## config.mk

```make
export PLATFORM = asap7
export DESIGN_NAME = router_fifo_flat
export DESIGN_NICKNAME = d
export VERILOG_FILES = /design/src/rtl/router_fifo_if.sv /design/src/rtl/router_fifo.sv /design/src/flat_wrapper.sv
export SDC_FILE = /design/constraint.sdc
export NUM_CORES = 1
export LEC_CHECK = 0
export BUFFER_PORTS_ARGS = -buffer_cell BUFx2_ASAP7_75t_R
export CAP_MARGIN = 20
export CORE_MARGIN = 0.75
export CORE_UTILIZATION = 50
export CORNER = BC
export DETAILED_ROUTE_END_ITERATION = 10
export PLACE_DENSITY = 0.65
export SLEW_MARGIN = 25
export SYNTH_ARGS = -nofsm -noshare
export SYNTH_HDL_FRONTEND = slang
export SYNTH_SLANG_ARGS = --single-unit
export TNS_END_PERCENT = 10
```

## constraint.sdc

```tcl
# times in ps, capacitances in fF
create_clock -name i_clock -period 680 [get_ports i_clock]
set_input_delay 0 -clock i_clock [delete_from_list [all_inputs] [get_ports i_clock]]
set_output_delay 0 -clock i_clock [all_outputs]
set_load 1 [all_outputs]
```

## src/rtl/router_fifo_if.sv

```systemverilog
// Handshake/data bundle between the synchroniser side (master) and one router_fifo (slave).
// The err flag is present only when ROUTER_FIFO_ERR_FLAG_EN is defined.
interface router_fifo_if #(
    parameter int WIDTH = 8
);
    logic             soft_reset;
    logic             write_enb;
    logic             read_enb;
    logic             lfd_state;
    logic [WIDTH-1:0] data_in;
    logic [WIDTH-1:0] data_out;
    logic             full;
    logic             empty;
`ifdef ROUTER_FIFO_ERR_FLAG_EN
    logic             err;

    modport master (
        output soft_reset, write_enb, read_enb, lfd_state, data_in,
        input  data_out, full, empty, err
    );
    modport slave (
        input  soft_reset, write_enb, read_enb, lfd_state, data_in,
        output data_out, full, empty, err
    );
`else
    modport master (
        output soft_reset, write_enb, read_enb, lfd_state, data_in,
        input  data_out, full, empty
    );
    modport slave (
        input  soft_reset, write_enb, read_enb, lfd_state, data_in,
        output data_out, full, empty
    );
`endif
endinterface

```

## src/rtl/router_fifo.sv

```systemverilog
// Per-port 1x3 router output buffer with packet byte counter; sticky err via ROUTER_FIFO_ERR_FLAG_EN.
// Read data 1 cycle after read_enb; writes while full and reads while empty are dropped.
module router_fifo #(
    parameter int WIDTH  = 8,
    parameter int DEPTH  = 16,
    parameter int ADDR_W = 4
) (
    input  logic          i_clock,
    input  logic          i_reset,
    router_fifo_if.slave  bus
);
    localparam logic [ADDR_W:0] PTR_ONE = 1;

    logic [WIDTH:0]   r_mem [DEPTH];
    logic [ADDR_W:0]  r_wr_ptr;
    logic [ADDR_W:0]  r_rd_ptr;
    logic [6:0]       r_count;
    logic [WIDTH-1:0] r_data_out;

    logic             w_empty;
    logic             w_full;
    logic             w_clear;
    logic             w_wr_acc;
    logic             w_rd_acc;
    logic [WIDTH:0]   w_rd_word;

    assign w_empty   = (r_wr_ptr == r_rd_ptr);
    assign w_full    = (r_wr_ptr[ADDR_W-1:0] == r_rd_ptr[ADDR_W-1:0]) &&
                       (r_wr_ptr[ADDR_W] != r_rd_ptr[ADDR_W]);
    assign w_clear   = i_reset || bus.soft_reset;
    assign w_wr_acc  = bus.write_enb && !w_full && !w_clear;
    assign w_rd_acc  = bus.read_enb && !w_empty && !w_clear;
    assign w_rd_word = r_mem[r_rd_ptr[ADDR_W-1:0]];

    // Storage is never cleared; only the pointers define what is valid.
    always_ff @(posedge i_clock) begin
        if (w_wr_acc) begin
            r_mem[r_wr_ptr[ADDR_W-1:0]] <= {bus.lfd_state, bus.data_in};
        end
    end

    always_ff @(posedge i_clock) begin
        if (w_clear) begin
            r_wr_ptr   <= '0;
            r_rd_ptr   <= '0;
            r_count    <= '0;
            r_data_out <= '0;
        end else begin
            if (w_wr_acc) begin
                r_wr_ptr <= r_wr_ptr + PTR_ONE;
            end
            if (w_rd_acc) begin
                r_rd_ptr   <= r_rd_ptr + PTR_ONE;
                r_data_out <= w_rd_word[WIDTH-1:0];
                // Header reload covers payload bytes plus the trailing parity byte.
                if (w_rd_word[WIDTH]) begin
                    r_count <= 7'(w_rd_word[WIDTH-1:2]) + 7'd1;
                end else if (r_count != 7'd0) begin
                    r_count <= r_count - 7'd1;
                end
            end else if (r_count == 7'd0) begin
                r_data_out <= '0;
            end
        end
    end

    assign bus.data_out = r_data_out;
    assign bus.full     = w_full;
    assign bus.empty    = w_empty;

`ifdef ROUTER_FIFO_ERR_FLAG_EN
    logic r_err;

    always_ff @(posedge i_clock) begin
        if (w_clear) begin
            r_err <= 1'b0;
        end else if ((bus.write_enb && w_full) || (bus.read_enb && w_empty)) begin
            r_err <= 1'b1;
        end
    end

    assign bus.err = r_err;
`endif

endmodule
```

## src/flat_wrapper.sv

```systemverilog
// flat-port wrapper written by rule: the top's interface ports become plain ports
module router_fifo_flat 
#(
    parameter int WIDTH  = 8,
    parameter int DEPTH  = 16,
    parameter int ADDR_W = 4
)
  (i_clock, i_reset, bus_soft_reset, bus_write_enb, bus_read_enb, bus_lfd_state, bus_data_in, bus_data_out, bus_full, bus_empty);
  router_fifo_if #(.WIDTH(WIDTH)) bus_i ();
  input  logic i_clock;
  input  logic i_reset;
  input wire logic [$bits(bus_i.soft_reset)-1:0] bus_soft_reset;
  input wire logic [$bits(bus_i.write_enb)-1:0] bus_write_enb;
  input wire logic [$bits(bus_i.read_enb)-1:0] bus_read_enb;
  input wire logic [$bits(bus_i.lfd_state)-1:0] bus_lfd_state;
  input wire logic [$bits(bus_i.data_in)-1:0] bus_data_in;
  output wire logic [$bits(bus_i.data_out)-1:0] bus_data_out;
  output wire logic [$bits(bus_i.full)-1:0] bus_full;
  output wire logic [$bits(bus_i.empty)-1:0] bus_empty;
  assign bus_i.soft_reset = bus_soft_reset;
  assign bus_i.write_enb = bus_write_enb;
  assign bus_i.read_enb = bus_read_enb;
  assign bus_i.lfd_state = bus_lfd_state;
  assign bus_i.data_in = bus_data_in;
  assign bus_data_out = bus_i.data_out;
  assign bus_full = bus_i.full;
  assign bus_empty = bus_i.empty;
  router_fifo #(.WIDTH(WIDTH), .DEPTH(DEPTH), .ADDR_W(ADDR_W)) u_core (.i_clock(i_clock), .i_reset(i_reset), .bus(bus_i));
endmodule
```

## asap7_excerpts/config.mk

```make
# Excerpt of asap7/config.mk
# The design's config.mk overrides what is set with ?=.
export DONT_USE_CELLS          = *x1p*_ASAP7* *xp*_ASAP7*
export DONT_USE_CELLS          += SDF* ICG*
export IO_PLACER_H             ?= M4
export IO_PLACER_V             ?= M5
export PLACE_DENSITY ?= 0.60
export MIN_ROUTING_LAYER       ?= M2
export MIN_CLK_ROUTING_LAYER   ?= M4
export MAX_ROUTING_LAYER       ?= M7
```

## asap7_excerpts/tech.lef

```lef
# Excerpt of asap7/lef/asap7_tech_1x_201209.lef
LAYER M2
  TYPE ROUTING ;
  DIRECTION HORIZONTAL ;
  WIDTH 0.018 ;
  PITCH 0.045 0.036 ;
END M2
LAYER M3
  TYPE ROUTING ;
  DIRECTION VERTICAL ;
  PITCH 0.036 ;
  WIDTH 0.018 ;
END M3
LAYER M4
  TYPE ROUTING ;
  DIRECTION HORIZONTAL ;
  PITCH 0.048 ;
  WIDTH 0.024 ;
END M4
LAYER M5
  TYPE ROUTING ;
  DIRECTION VERTICAL ;
  PITCH 0.048 ;
  WIDTH 0.024 ;
END M5
LAYER M6
  TYPE ROUTING ;
  DIRECTION HORIZONTAL ;
  PITCH 0.064 ;
  WIDTH 0.032 ;
END M6
LAYER M7
  TYPE ROUTING ;
  DIRECTION VERTICAL ;
  PITCH 0.064 ;
  WIDTH 0.032 ;
  TYPE ROUTING ;
  DIRECTION VERTICAL ;
END M7
# Excerpt of asap7/lef/asap7sc7p5t_28_R_1x_220121a.lef
SITE asap7sc7p5t
  CLASS CORE ;
  SIZE 0.054 BY 0.270 ;
END asap7sc7p5t
```

## asap7_excerpts/setRC.tcl

```tcl
# Excerpt of asap7/setRC.tcl
# kohm/um and fF/um, for estimates until the routed wires are extracted.
set_layer_rc -layer M2 -resistance 4.62311E-02 -capacitance 1.84542E-01
set_layer_rc -layer M3 -resistance 3.63251E-02 -capacitance 1.53955E-01
set_layer_rc -layer M4 -resistance 2.03083E-02 -capacitance 1.89434E-01
set_layer_rc -layer M5 -resistance 1.93005E-02 -capacitance 1.71593E-01
set_layer_rc -layer M6 -resistance 1.18619E-02 -capacitance 1.76146E-01
set_layer_rc -layer M7 -resistance 1.25311E-02 -capacitance 1.47030E-01
set_wire_rc -signal -resistance 3.23151E-02 -capacitance 1.73323E-01
set_wire_rc -clock -resistance 5.13971E-02 -capacitance 1.44549E-01
```

## asap7_excerpts/cells.lib

```liberty
/* Excerpt of the cell library that the flow read, with its values unchanged. Cells: for some kinds
   of gate, the type with the most instances after synthesis (run 1). It also covers part of the
   worst setup path after synthesis (run 1). Some of that path's arcs have their delay table, with
   only the index points near the path's slews and loads. Of an arc's conditions, only those that
   set its delay on the path are kept. Units and nominal conditions, the same in each file, are
   given once. Other cells, attributes and tables are omitted. */
/* asap7/lib/NLDM/asap7sc7p5t_OA_RVT_FF_nldm_211120.lib.gz */
library (asap7sc7p5t_OA_RVT_FF_nldm_211120) {
  delay_model : table_lookup;
  capacitive_load_unit (1,ff);
  leakage_power_unit : "1pW";
  time_unit : "1ps";
  voltage_unit : "1V";
  input_threshold_pct_fall : 50;
  input_threshold_pct_rise : 50;
  nom_temperature : 0;
  nom_voltage : 0.77;
  output_threshold_pct_fall : 50;
  output_threshold_pct_rise : 50;
  slew_lower_threshold_pct_fall : 10;
  slew_lower_threshold_pct_rise : 10;
  slew_upper_threshold_pct_fall : 90;
  slew_upper_threshold_pct_rise : 90;
  operating_conditions (PVT_0P77V_0C) {
    process : 1;
    temperature : 0;
    voltage : 0.77;
  }
  cell (OA21x2_ASAP7_75t_R) {
    area : 0.10206;
    leakage_power () {
      value : 118.393;
    }
    pin (Y) {
      direction : output;
      function : "(A1 * B) + (A2 * B)";
    }
    pin (A1) {
      direction : input;
      capacitance : 0.618357;
    }
    pin (A2) {
      direction : input;
      capacitance : 0.64849;
    }
    pin (B) {
      direction : input;
      capacitance : 0.636321;
    }
  }
}
/* asap7/lib/NLDM/asap7sc7p5t_SIMPLE_RVT_FF_nldm_211120.lib.gz */
library (asap7sc7p5t_SIMPLE_RVT_FF_nldm_250407) {
  lu_table_template (delay_template_7x7) {
    variable_1 : input_net_transition;
    variable_2 : total_output_net_capacitance;
  }
  cell (AND2x2_ASAP7_75t_R) {
    area : 0.08748;
    pin (Y) {
      direction : output;
      function : "(A * B)";
      timing () {
        related_pin : "B";
        timing_sense : positive_unate;
        timing_type : combinational;
        cell_rise (delay_template_7x7) {
          index_1 ("5, 10, 20");
          index_2 ("1.44, 2.88, 5.76");
          values ( \
            "14.5526, 17.064, 21.3821", \
            "16.0074, 18.5079, 22.8394", \
            "18.674, 21.1732, 25.5252" \
          );
        }
      }
    }
    pin (A) {
      direction : input;
      capacitance : 0.565527;
    }
    pin (B) {
      direction : input;
      capacitance : 0.577011;
    }
  }
  cell (NAND2x1_ASAP7_75t_R) {
    area : 0.08748;
    cell_leakage_power : 73.0228;
    leakage_power () {
      value : 73.0228;
    }
    pin (Y) {
      direction : output;
      function : "(!A) + (!B)";
    }
    pin (A) {
      direction : input;
      capacitance : 1.07898;
    }
    pin (B) {
      direction : input;
      capacitance : 1.08055;
    }
  }
  cell (OR2x2_ASAP7_75t_R) {
    area : 0.08748;
    pin (Y) {
      direction : output;
      function : "(A) + (B)";
      timing () {
        related_pin : "B";
        timing_sense : positive_unate;
        timing_type : combinational;
        cell_fall (delay_template_7x7) {
          index_1 ("10, 20, 40");
          index_2 ("2.88, 5.76");
          values ( \
            "20.1673, 24.2669", \
            "23.1828, 27.2918", \
            "27.8826, 32.067" \
          );
        }
      }
    }
    pin (A) {
      direction : input;
      capacitance : 0.574119;
    }
    pin (B) {
      direction : input;
      capacitance : 0.572042;
    }
  }
  cell (OR3x2_ASAP7_75t_R) {
    area : 0.10206;
    pin (Y) {
      direction : output;
      function : "(A) + (B) + (C)";
      timing () {
        related_pin : "B";
        timing_sense : positive_unate;
        timing_type : combinational;
        cell_fall (delay_template_7x7) {
          index_1 ("5, 10");
          index_2 ("2.88, 5.76");
          values ( \
            "26.8267, 31.5432", \
            "27.8852, 32.607" \
          );
        }
      }
    }
    pin (A) {
      direction : input;
      capacitance : 0.654571;
    }
    pin (B) {
      direction : input;
      capacitance : 0.613134;
    }
    pin (C) {
      direction : input;
      capacitance : 0.643408;
    }
  }
  cell (XNOR2x2_ASAP7_75t_R) {
    area : 0.16038;
    pin (Y) {
      direction : output;
      function : "(A * B) + (!A * !B)";
      timing () {
        related_pin : "B";
        timing_sense : negative_unate;
        timing_type : combinational;
        when : "!A";
        cell_fall (delay_template_7x7) {
          index_1 ("20, 40, 80, 160");
          index_2 ("1.44, 2.88");
          values ( \
            "27.6704, 30.2613", \
            "30.3133, 32.8804", \
            "34.0129, 36.5606", \
            "38.8308, 41.4018" \
          );
        }
      }
    }
    pin (A) {
      direction : input;
      capacitance : 1.08224;
    }
    pin (B) {
      direction : input;
      capacitance : 1.01434;
    }
  }
  cell (XOR2x2_ASAP7_75t_R) {
    area : 0.16038;
    pin (Y) {
      direction : output;
      function : "(A * !B) + (!A * B)";
      timing () {
        related_pin : "B";
        timing_sense : non_unate;
        timing_type : combinational;
        cell_rise (delay_template_7x7) {
          index_1 ("5, 10, 20");
          index_2 ("1.44, 2.88, 5.76");
          values ( \
            "23.7563, 26.3745, 30.8549", \
            "25.3921, 28.0178, 32.4869", \
            "28.3523, 30.9757, 35.4471" \
          );
        }
      }
    }
    pin (A) {
      direction : input;
      capacitance : 0.995826;
    }
    pin (B) {
      direction : input;
      capacitance : 1.08174;
    }
  }
}
/* asap7/lib/NLDM/asap7sc7p5t_SEQ_RVT_FF_nldm_220123.lib */
library (asap7sc7p5t_SEQ_RVT_FF_nldm_220123) {
  lu_table_template (delay_template_7x7) {
    variable_1 : input_net_transition;
    variable_2 : total_output_net_capacitance;
  }
  cell (DFFHQNx1_ASAP7_75t_R) {
    area : 0.2916;
    leakage_power () {
      value : 150.698;
    }
    pin (QN) {
      direction : output;
      function : "IQN";
      timing () {
        related_pin : "CLK";
        timing_sense : non_unate;
        timing_type : rising_edge;
        cell_rise (delay_template_7x7) {
          index_1 ("5, 10");
          index_2 ("2.88, 5.76");
          values ( \
            "42.5329, 51.6495", \
            "44.0722, 53.2093" \
          );
        }
      }
    }
    pin (CLK) {
      direction : input;
      capacitance : 0.52201;
    }
    pin (D) {
      direction : input;
      capacitance : 0.62135;
    }
    ff (IQN,IQNN) {
      clocked_on : "CLK";
      next_state : "!D";
    }
  }
}
```

Cells and area after synthesis (run 1), for the excerpt's cell types.
Cells by type: NAND2x1 (count 176, area 15.396 µm²); DFFHQNx1 (count 173, area 50.447 µm²); OA21x2 (count 130, area 13.268 µm²); XNOR2x2 (count 11, area 1.764 µm²); AND2x2 (count 10, area 0.875 µm²); XOR2x2 (count 7, area 1.123 µm²); OR2x2 (count 4, area 0.350 µm²); OR3x2 (count 1, area 0.102 µm²); other types (36) (count 430, area 40.255 µm²); all cells (count 942, area 123.580 µm²).

Worst setup path after synthesis (run 1), arc by arc. OpenSTA, ideal clock, no wires.

Path kind: register -> register. Clock arrival at the launching flip-flop: 0.0 ps.

Arcs: DFFHQNx1 (pins CLK->QN, edge in and out rise->rise, slew at the input 0.0 ps, fanout 5, load 5.52 fF, arc delay 49.3 ps, arrival at the output 49.3 ps); XNOR2x2 (pins B->Y, edge in and out rise->fall, slew at the input 40.7 ps, fanout 1, load 0.99 fF, arc delay 29.6 ps, arrival at the output 78.9 ps); AND5x2 (pins E->Y, edge in and out fall->fall, slew at the input 8.0 ps, fanout 2, load 1.61 fF, arc delay 22.3 ps, arrival at the output 101.2 ps); OR3x2 (pins B->Y, edge in and out fall->fall, slew at the input 8.9 ps, fanout 4, load 4.14 fF, arc delay 29.7 ps, arrival at the output 131.0 ps); OR3x1 (pins C->Y, edge in and out fall->fall, slew at the input 17.0 ps, fanout 3, load 2.25 fF, arc delay 26.8 ps, arrival at the output 157.8 ps); OR2x2 (pins B->Y, edge in and out fall->fall, slew at the input 16.6 ps, fanout 4, load 3.40 fF, arc delay 22.9 ps, arrival at the output 180.7 ps); XOR2x2 (pins B->Y, edge in and out fall->rise, slew at the input 13.2 ps, fanout 1, load 0.58 fF, arc delay 24.8 ps, arrival at the output 205.4 ps); AND2x2 (pins B->Y, edge in and out rise->rise, slew at the input 6.9 ps, fanout 2, load 1.24 fF, arc delay 14.8 ps, arrival at the output 220.2 ps).

Arrival: 220.2 ps. Data required time: 664.8 ps. Slack: 444.6 ps.

==> impl_metrics.tcl, run 1 <==
set metrics [dict create \
    status "complete, no violations" \
    clk_pin_slew_ps 15 \
    drv_slew 0 \
    hold_viol 0 \
    vias 8113 \
    fmax_ghz 2.68 \
    synth_top_cell_by_area "DFFHQNx1" \
    worstMarginPinSlew_ps 207 \
    synth_top_flop_cell "DFFHQNx1" \
    max-cap-violations 0 \
    reg2reg_to "u_core.r_count[1]$_SDFFE_PP0P_" \
    postRouteAntennaNets 0 \
    critPathLaunchType "register" \
    fill_cells 1239 \
    die_w_um 17.2 \
    cts.htree.levels 4 \
    cts_sinks 173 \
    cts_max_path_buffers 2 \
    wl_per_cell_um 2.18 \
    cellPowerDensity_nw_per_um2 6810 \
    grt_pass1_wl_mm 3.68 \
    num_antenna_cells 0 \
    cts_tree "done" \
    crit_type "register to register" \
    post_drt_via_cell_ratio 7.40 \
    rsz0062_at_grt "no" \
    grt-ovfl-total 0 \
    nNetsFinal 981 \
    place.gp.congestion 0.558 \
    synth-seq-cells 173 \
    cts_buffers 17 \
    dp_hpwl_mm 1.53 \
    setup_ws_ps 307 \
    r2r_cells 8 \
    post-cts-setup-buffers 0 \
    die_h_um 17.2 \
    endpoint "u_core.r_count[1]$_SDFFE_PP0P_" \
    wirelength_mm 2.39 \
    synth-async-reset-ratio 0 \
    yosysMostFrequentCell "NAND2x1" \
    finalSetupTns_ps 0 \
    synth_top_area_share 0.408 \
    area_delta_synth_final_pct 5.86 \
    syn_avg_cell_area_um2 0.131 \
    setup-violations-final 0 \
    drc_errors 0 \
    drtIter0Drc 202 \
    synthCells 942 \
    port-buffer-count 23 \
    r2r_setup_slack_ps 307 \
    cp.required_ps 734 \
    first_global_vias 7079 \
    ys_warn_count 1 \
    cp_data_arrival_time_ps 428 \
    hold_path_class "input port to register" \
    drive_above_1_share 0.389 \
    root_buffer "BUFx4" \
    crit_fanout 64 \
    clkLatencyLatePin_ps 65 \
    ios 24 \
    min_period_ps 373 \
    synthDistinctLibCells 44 \
    fin_skew_ps 5.34 \
    grt_max_degree 65 \
    synth.area.top_cells "DFFHQNx1, NAND2x1, OA21x2" \
    syn-num-nets 956 \
    p_leak_nw 92.2 \
    fp-row-count 58 \
    grtUsageTotal 0.0971 \
    core-area_um2 246 \
    end_kind "register" \
    dieArea_um2 297 \
    firstDrtPassIters 3 \
    relSlewSlack 0.353 \
    ys_seq_area_frac 0.408 \
    syn_area_um2 124 \
    period_share 0.549 \
    pre_cts_slack_ps 310 \
    initial_core_util 0.502 \
    peakVddDrop_v 0.00216 \
    synthTopCellsByCount "NAND2x1, DFFHQNx1, OA21x2" \
]
## through the flow
stage | utilization | instance area, µm² | hold WS (ps) | power [mW] | instances
2_1_floorplan | - | 124 | 5.57 | 0.525 | 942
3_3_place_gp | 0.494 | 122 | 31.3 | 0.538 | 1016
3_5_place_dp | 0.494 | 122 | 32.4 | 0.538 | 1016
4_1_cts | 0.532 | 131 | 0.666 | 0.894 | 1096
5_1_grt | 0.532 | 131 | 1.23 | 0.909 | 1096
6_report | 0.532 | 131 | 2.47 | 0.891 | 1096
## flip-flops by register name (all words and copies together), names as in the netlist, named ones only
signal,count
u_core.r_count,7
u_core.r_wr_ptr,5
u_core.r_rd_ptr,5
u_core.r_mem,144
u_core.bus.data_out,8
## cell usage in the layout, fill, tap and decap left out, types with 2 or more instances in the layout
| master | n |
|---|---|
| NAND2x1 | 176 |
| DFFHQNx1 | 171 |
| OA21x2 | 130 |
| INVx1 | 96 |
| OA211x2 | 74 |
| BUFx2 | 72 |
| AO21x1 | 58 |
| AND3x1 | 33 |
| OR3x1 | 26 |
| BUFx10 | 16 |
| XNOR2x2 | 11 |
| AND2x2 | 10 |
| NOR2x1 | 9 |
| AO21x2 | 9 |
| NAND2x2 | 8 |
| OA33x2 | 8 |
| XOR2x2 | 7 |
| OAI21x1 | 6 |
| OAI22x1 | 5 |
| OR2x2 | 4 |
| AO32x1 | 4 |
| AND4x2 | 3 |
| BUFx4f | 3 |
| INVx6 | 3 |
| BUFx3 | 3 |
| XOR2x1 | 2 |
| OR4x1 | 2 |
| AND4x1 | 2 |
| AOI211x1 | 2 |
| NOR3x1 | 2 |
| DFFHQNx2 | 2 |
| BUFx12 | 2 |
| INVx3 | 2 |
| INVx5 | 2 |
## repair_timing
item / in CTS / in global routing
hold endpoints to repair: 164 / 0
endpoints found under the setup margin: 0 / 0
gates resized for setup: 0 / 0
hold buffers: 48 / 0
## worst min-delay path by stage
stage | from | cells after the start | to | slack (ps)
floorplan | bus_lfd_state | 1 | u_core.r_mem[1][8]$_DFFE_PP_ | 6
global placement | bus_write_enb | 3 | u_core.r_wr_ptr[0]$_SDFFE_PP0P_ | 31
detailed placement | bus_write_enb | 3 | u_core.r_wr_ptr[0]$_SDFFE_PP0P_ | 32
CTS | bus_write_enb | 5 | u_core.r_wr_ptr[1]$_SDFFE_PP0P_ | 0.7
global route | bus_write_enb | 5 | u_core.r_wr_ptr[1]$_SDFFE_PP0P_ | 1
finish | bus_write_enb | 5 | u_core.r_wr_ptr[1]$_SDFFE_PP0P_ | 2
## cells by family (layout without fill, tap and decap cells)
family,Yosys count,after routing,share of synthesized area
compound gates,301,301,0.260
xor+xnor,21,21,0.0276
buf+inv,165,203,0.0937
flops,173,173,0.408
simple gates,282,282,0.210
## area by class of cell
cell class	instances	area, µm²	share of cell area
clock inverter	8	1.02	0.00780
tap	116	3.38	0.0259
multi-input combinational	604	61.6	0.471
inverter	97	4.26	0.0325
sequential	173	50.5	0.386
clock buffer	24	4.69	0.0359
timing repair buffer	74	5.44	0.0416
## worst max-delay path, cell delays in order (launching register included)
cell	delay, ps
DFFHQNx2	113
INVx1	69
OA211x2	52
OR3x1	25
AOI211x1	19
NOR3x1	35
NOR3x1	13
BUFx2	15
AO21x1	10
## power breakdown
part | switching, mW | internal, mW | total (mW)
logic | 0.0481 | 0.0645 | 0.113
registers | 0.0111 | 0.410 | 0.421
clock network | 0.158 | 0.199 | 0.357
total | 0.217 | 0.674 | 0.891
## per-layer routing
| metal | track usage | wire (µm) | part of all wire |
|---|---|---|---|
| M2 | 0.246 | 1070 | 0.45 |
| M3 | 0.190 | 1140 | 0.48 |
| M4 | 0.0207 | 157 | 0.066 |
| M5 | 0.0154 | 21 | 0.0088 |
| M6 | 0 | 0 | 0 |
| M7 | 0 | 0 | 0 |
Note: power is estimated with default switching activity, not from simulation.
==> run 2, diff against run 1 <==
PLACE_DENSITY = 0.68   (was 0.65)
clock period = 320 ps   (was 680 ps; I/O delays follow)
==> impl_metrics.tcl, run 2 (synthesis results as in run 1) <==
set metrics [dict create \
    status "complete, no violations" \
    min_from "bus_data_in[3]" \
    cp_slowest_cell "DFFHQNx1" \
    hold_viol 0 \
    wl_m2_um 997 \
    nNetsFinal 1006 \
    ios 24 \
    power_frac_seq 0.443 \
    crit_type "register to register" \
    cts_sinks 173 \
    largest_reg_flops 144 \
    drv_slew 0 \
    die_h_um 17.2 \
    min_period_ps 278 \
    period_share 0.869 \
    max-cap-violations 0 \
    worstMarginPinSlew_ps 94.8 \
    cts.htree.levels 4 \
    critPathLaunchType "register" \
    setup-violations-final 0 \
    postRouteAntennaNets 0 \
    cts_tree "done" \
    pwr-share-clk 0.438 \
    dp.cells 1036 \
    vias 8241 \
    crit_fanout 18 \
    cp.required_ps 374 \
    die_w_um 17.2 \
    p_leak_nw 97.3 \
    hold_slack_ps 0.211 \
    wirelength_mm 2.34 \
    holdPathStages 5 \
    grt_pass1_wl_mm 3.69 \
    final_common_cell "NAND2x1" \
    fp-row-count 58 \
    port-buffer-count 23 \
    grtUsageTotal 0.0968 \
    ctsResizeCount 0 \
    drtIter0Drc 216 \
    swShare 0.236 \
    relSlewSlack 0.704 \
    fmax_ghz 3.59 \
    path_cells "XOR2x1 > OR5x2 > AND2x4 > AND4x2 > NAND2x2 > OA21x2 > BUFx2" \
    place.gp.congestion 0.566 \
    min_to "u_core.r_mem[0][3]$_DFFE_PP_" \
    num_antenna_cells 0 \
    final_cell_mix "NAND2x1, DFFHQNx1, OA21x2" \
    core-area_um2 246 \
    cpPeakStageDelay_ps 58 \
    fin_skew_ps 10.9 \
    r2r_cells 7 \
    dp_hpwl_mm 1.55 \
    critPathBufInv 1 \
    rsz0062_at_grt "no" \
    cts_max_path_buffers 2 \
    dieArea_um2 297 \
    cts_buffers 17 \
    firstDrtPassIters 4 \
    pwr-share-comb 0.120 \
    r2r_setup_slack_ps 42 \
    grt-ovfl-total 0 \
    peakVddDrop_v 0.00750 \
    end_kind "register" \
    initial_core_util 0.502 \
    cellInternalPower_mw 1.54 \
    clkLatencyLatePin_ps 69 \
    cp_data_arrival_time_ps 332 \
    timing.rr.start "u_core.r_wr_ptr[0]$_SDFFE_PP0P_" \
    switchingPower_mw 0.475 \
    final_cells 1121 \
    drc_errors 0 \
    area_delta_synth_final_pct 8.65 \
    finalSetupTns_ps 0 \
    hold_path_class "input port to register" \
    clk_pin_slew_ps 15 \
    dr_wl_m4_um 192 \
    fill_cells 1255 \
    root_buffer "BUFx4" \
    first_global_vias 7237 \
    cellPowerDensity_nw_per_um2 15000 \
    drive_above_1_share 0.404 \
    crit_family "simple AND/OR/NAND/NOR gates" \
    post_drt_via_cell_ratio 7.35 \
    reg2reg_to "u_core.r_mem[0][8]$_DFFE_PP_" \
    m3WireLength_mm 1.11 \
    grt_max_degree 38 \
    wl_per_cell_um 2.08 \
]
[run 2: changes by cell type in the layout (fill, tap and decap cells not counted)]
cell | before | now
BUFx24 | 1 | 4
INVx6 | 3 | 5
INVx3 | 2 | 0
BUFx2 | 72 | 76
BUFx4f | 3 | 1
BUFx6f | 0 | 4
BUFx3 | 3 | 19
[run 2: cell type report]
type / instances / area (µm²) / area share
multi-input combinational: 604 / 61.6 / 0.458
sequential: 173 / 50.5 / 0.376
timing repair buffer: 99 / 7.79 / 0.0580
clock buffer: 24 / 5.70 / 0.0425
inverter: 97 / 4.26 / 0.0317
tap: 116 / 3.38 / 0.0252
clock inverter: 8 / 1.11 / 0.00825
[run 2: timing repair]
action                                 4_1_cts  5_1_grt
endpoints found under the hold margin      164        2
setup buffers                                0        0
hold buffers                                51        2
[run 2: power by group through the flow]
stage | Combinational (mW) | Clock (mW) | Sequential (mW)
after detailed placement | 0.222 | 0 | 0.921
after floorplan | 0.198 | 0 | 0.919
after global placement | 0.222 | 0 | 0.922
after global routing | 0.251 | 0.911 | 0.895
final | 0.241 | 0.883 | 0.893
after CTS | 0.240 | 0.887 | 0.894
[run 2: worst max-delay path by stage]
stage / startpoint / endpoint / depth (start not counted)
final: u_core.r_wr_ptr[0]$_SDFFE_PP0P_ / u_core.r_mem[0][8]$_DFFE_PP_ / 7
after global routing: u_core.r_wr_ptr[0]$_SDFFE_PP0P_ / u_core.r_mem[0][8]$_DFFE_PP_ / 7
after CTS: u_core.r_wr_ptr[0]$_SDFFE_PP0P_ / u_core.r_mem[0][8]$_DFFE_PP_ / 7
after detailed placement: u_core.r_wr_ptr[0]$_SDFFE_PP0P_ / u_core.r_mem[2][8]$_DFFE_PP_ / 7
after global placement: u_core.r_wr_ptr[0]$_SDFFE_PP0P_ / u_core.r_mem[2][0]$_DFFE_PP_ / 7
after floorplan: u_core.r_rd_ptr[0]$_SDFFE_PP0P_ / register / 7
[run 2: metrics by stage]
step / cell area, µm² / setup WS [ps] / utilization / power, mW
finish: 134 / 41.8 / 0.546 / 2.02
global route: 134 / 38.1 / 0.546 / 2.06
CTS: 134 / 49.8 / 0.545 / 2.02
detailed placement: 124 / 54.7 / 0.502 / 1.14
global placement: 124 / 57.3 / 0.502 / 1.14
floorplan: 124 / 84.6 / - / 1.12
[run 2: per-layer routing]
metal,global-route usage,up-vias,share of wire
M5,0.0199,0,0.014
M4,0.0252,45,0.082
M7,0,-,0
M6,0,0,0
M2,0.239,4522,0.43
M1,-,3272,-
M3,0.189,402,0.48
[run 2: worst min-delay path, stage by stage]
cell and delay [ps]:
BUFx2 10, BUFx2 12, BUFx2 12, BUFx2 26
OA21x2 21
==> run 3, diff against run 2 <==
PLACE_DENSITY = 0.65   (was 0.68)
clock period = 340 ps   (was 320 ps; I/O delays follow)
==> impl_metrics.tcl, run 3 (synthesis results as in run 1) <==
set metrics [dict create \
    status "complete, no violations" \
    final_common_cell "NAND2x1" \
    cellPowerDensity_nw_per_um2 13400 \
    pwr-share-clk 0.400 \
    final_cell_mix "NAND2x1, DFFHQNx1, OA21x2" \
    reg2reg_to "u_core.r_mem[9][5]$_DFFE_PP_" \
    period_share 0.852 \
    grtUsageTotal 0.0982 \
    cellInternalPower_mw 1.33 \
    die_w_um 17.2 \
    max-cap-violations 0 \
    grt-ovfl-total 0 \
    clkLatencyLatePin_ps 66 \
    wl_per_cell_um 2.17 \
    area_delta_synth_final_pct 7.16 \
    rsz0062_at_grt "no" \
    drc_errors 0 \
    ctsResizeCount 0 \
    cp.required_ps 394 \
    ios 24 \
    initial_core_util 0.502 \
    path_cells "XOR2x2 > OR5x2 > AND2x4 > AND4x2 > NAND2x1 > OA21x2" \
    cp_data_arrival_time_ps 343 \
    power_frac_seq 0.472 \
    dp.cells 1025 \
    cts_sinks 173 \
    r2r_setup_slack_ps 50 \
    postRouteAntennaNets 0 \
    fp-row-count 58 \
    dp_hpwl_mm 1.53 \
    finalInstanceArea_um2 132 \
    nNetsFinal 994 \
    path_depth 6 \
    cts.htree.levels 4 \
    min_to "u_core.r_mem[3][2]$_DFFE_PP_" \
    drv_slew 0 \
    grt_pass1_wl_mm 3.74 \
    hold_viol 0 \
    cts_tree "done" \
    critPathBufInv 0 \
    crit_fanout 22 \
    crit_family "simple AND/OR/NAND/NOR gates" \
    switchingPower_mw 0.454 \
    first_global_vias 7228 \
    firstDrtPassIters 4 \
    drive_above_1_share 0.397 \
    cp_slowest_cell "DFFHQNx1" \
    hold_path_class "input port to register" \
    die_h_um 17.2 \
    root_buffer "BUFx4" \
    swShare 0.255 \
    vias 8207 \
    grt_max_degree 49 \
    fill_cells 1272 \
    fin_skew_ps 6.34 \
    finalSetupTns_ps 0 \
    holdPathStages 5 \
    setup-violations-final 0 \
    wirelength_mm 2.40 \
    core-area_um2 246 \
    end_kind "register" \
    peakVddDrop_v 0.00840 \
    drtIter0Drc 200 \
    fmax_ghz 3.45 \
    worstMarginPinSlew_ps 135 \
    cts_max_path_buffers 2 \
    crit_type "register to register" \
    r2r_cells 6 \
    post_drt_via_cell_ratio 7.40 \
    p_leak_nw 94.1 \
    dieArea_um2 297 \
    cts_buffers 17 \
    critPathLaunchType "register" \
    largest_reg_flops 144 \
    min_from "bus_data_in[2]" \
    clk_pin_slew_ps 17 \
    critPathLaunch "u_core.r_wr_ptr[1]$_SDFFE_PP0P_" \
    place.gp.congestion 0.556 \
    min_period_ps 290 \
    cpPeakStageDelay_ps 58 \
    post-cts-setup-buffers 0 \
    relSlewSlack 0.579 \
    port-buffer-count 23 \
    hold_slack_ps 3.28 \
    timing.rr.start "u_core.r_wr_ptr[1]$_SDFFE_PP0P_" \
    final_cells 1109 \
    dpl_cell_area_um2 123 \
    pwr-share-comb 0.128 \
    num_antenna_cells 0 \
]
[run 3: metrics by stage]
step	utilization	worst slack (ps)	total power [mW]
after global placement	0.498	55.9	1.07
after floorplan	-	105	1.05
after global routing	0.538	42.3	1.82
after detailed placement	0.498	52.9	1.07
after CTS	0.538	53.5	1.78
final	0.538	50.2	1.78
[run 3: power by group through the flow]
stage | clock network, mW | registers [mW] | logic, mW
2_1_floorplan | 0 | 0.865 | 0.186
3_3_place_gp | 0 | 0.867 | 0.206
3_5_place_dp | 0 | 0.867 | 0.207
4_1_cts | 0.714 | 0.841 | 0.227
5_1_grt | 0.736 | 0.842 | 0.237
6_report | 0.712 | 0.840 | 0.228
[run 3: tightest hold or removal path, stage by stage]
cell	delay, ps
BUFx2	10
BUFx2	12
BUFx2	12
BUFx2	25
OA21x2	22
[run 3: layer usage]
layer | vias to the layer above | global-route usage | wire length [µm]
M1 | 3247 | - | -
M2 | 4599 | 0.247 | 1060
M3 | 333 | 0.195 | 1170
M4 | 28 | 0.0199 | 142
M5 | 0 | 0.0169 | 25
M6 | 0 | 0 | 0
M7 | - | 0 | 0
[run 3: final cells by class]
cell class                      instances  area [µm²]  share of cell area
Tap cell                              116        3.38              0.0255
Multi-Input combinational cell        604        61.6               0.465
Clock inverter                         11        1.79              0.0135
Clock buffer                           21        4.27              0.0323
Sequential cell                       173        50.5               0.381
Inverter                               97        4.26              0.0321
Timing Repair Buffer                   87        6.69              0.0505
[run 3: worst max-delay path by stage]
stage                                               to  slack (ps)
final                     u_core.r_mem[9][5]$_DFFE_PP_          50
after global routing      u_core.r_mem[9][2]$_DFFE_PP_          42
after CTS                 u_core.r_mem[2][0]$_DFFE_PP_          54
after detailed placement  u_core.r_mem[9][3]$_DFFE_PP_          53
after global placement    u_core.r_mem[9][2]$_DFFE_PP_          56
after floorplan                               register         105
[run 3: timing repair]
item | in CTS | in global routing
hold buffers | 52 | 0
endpoints found under the setup margin | 0 | 0
endpoints found under the hold margin | 164 | 0
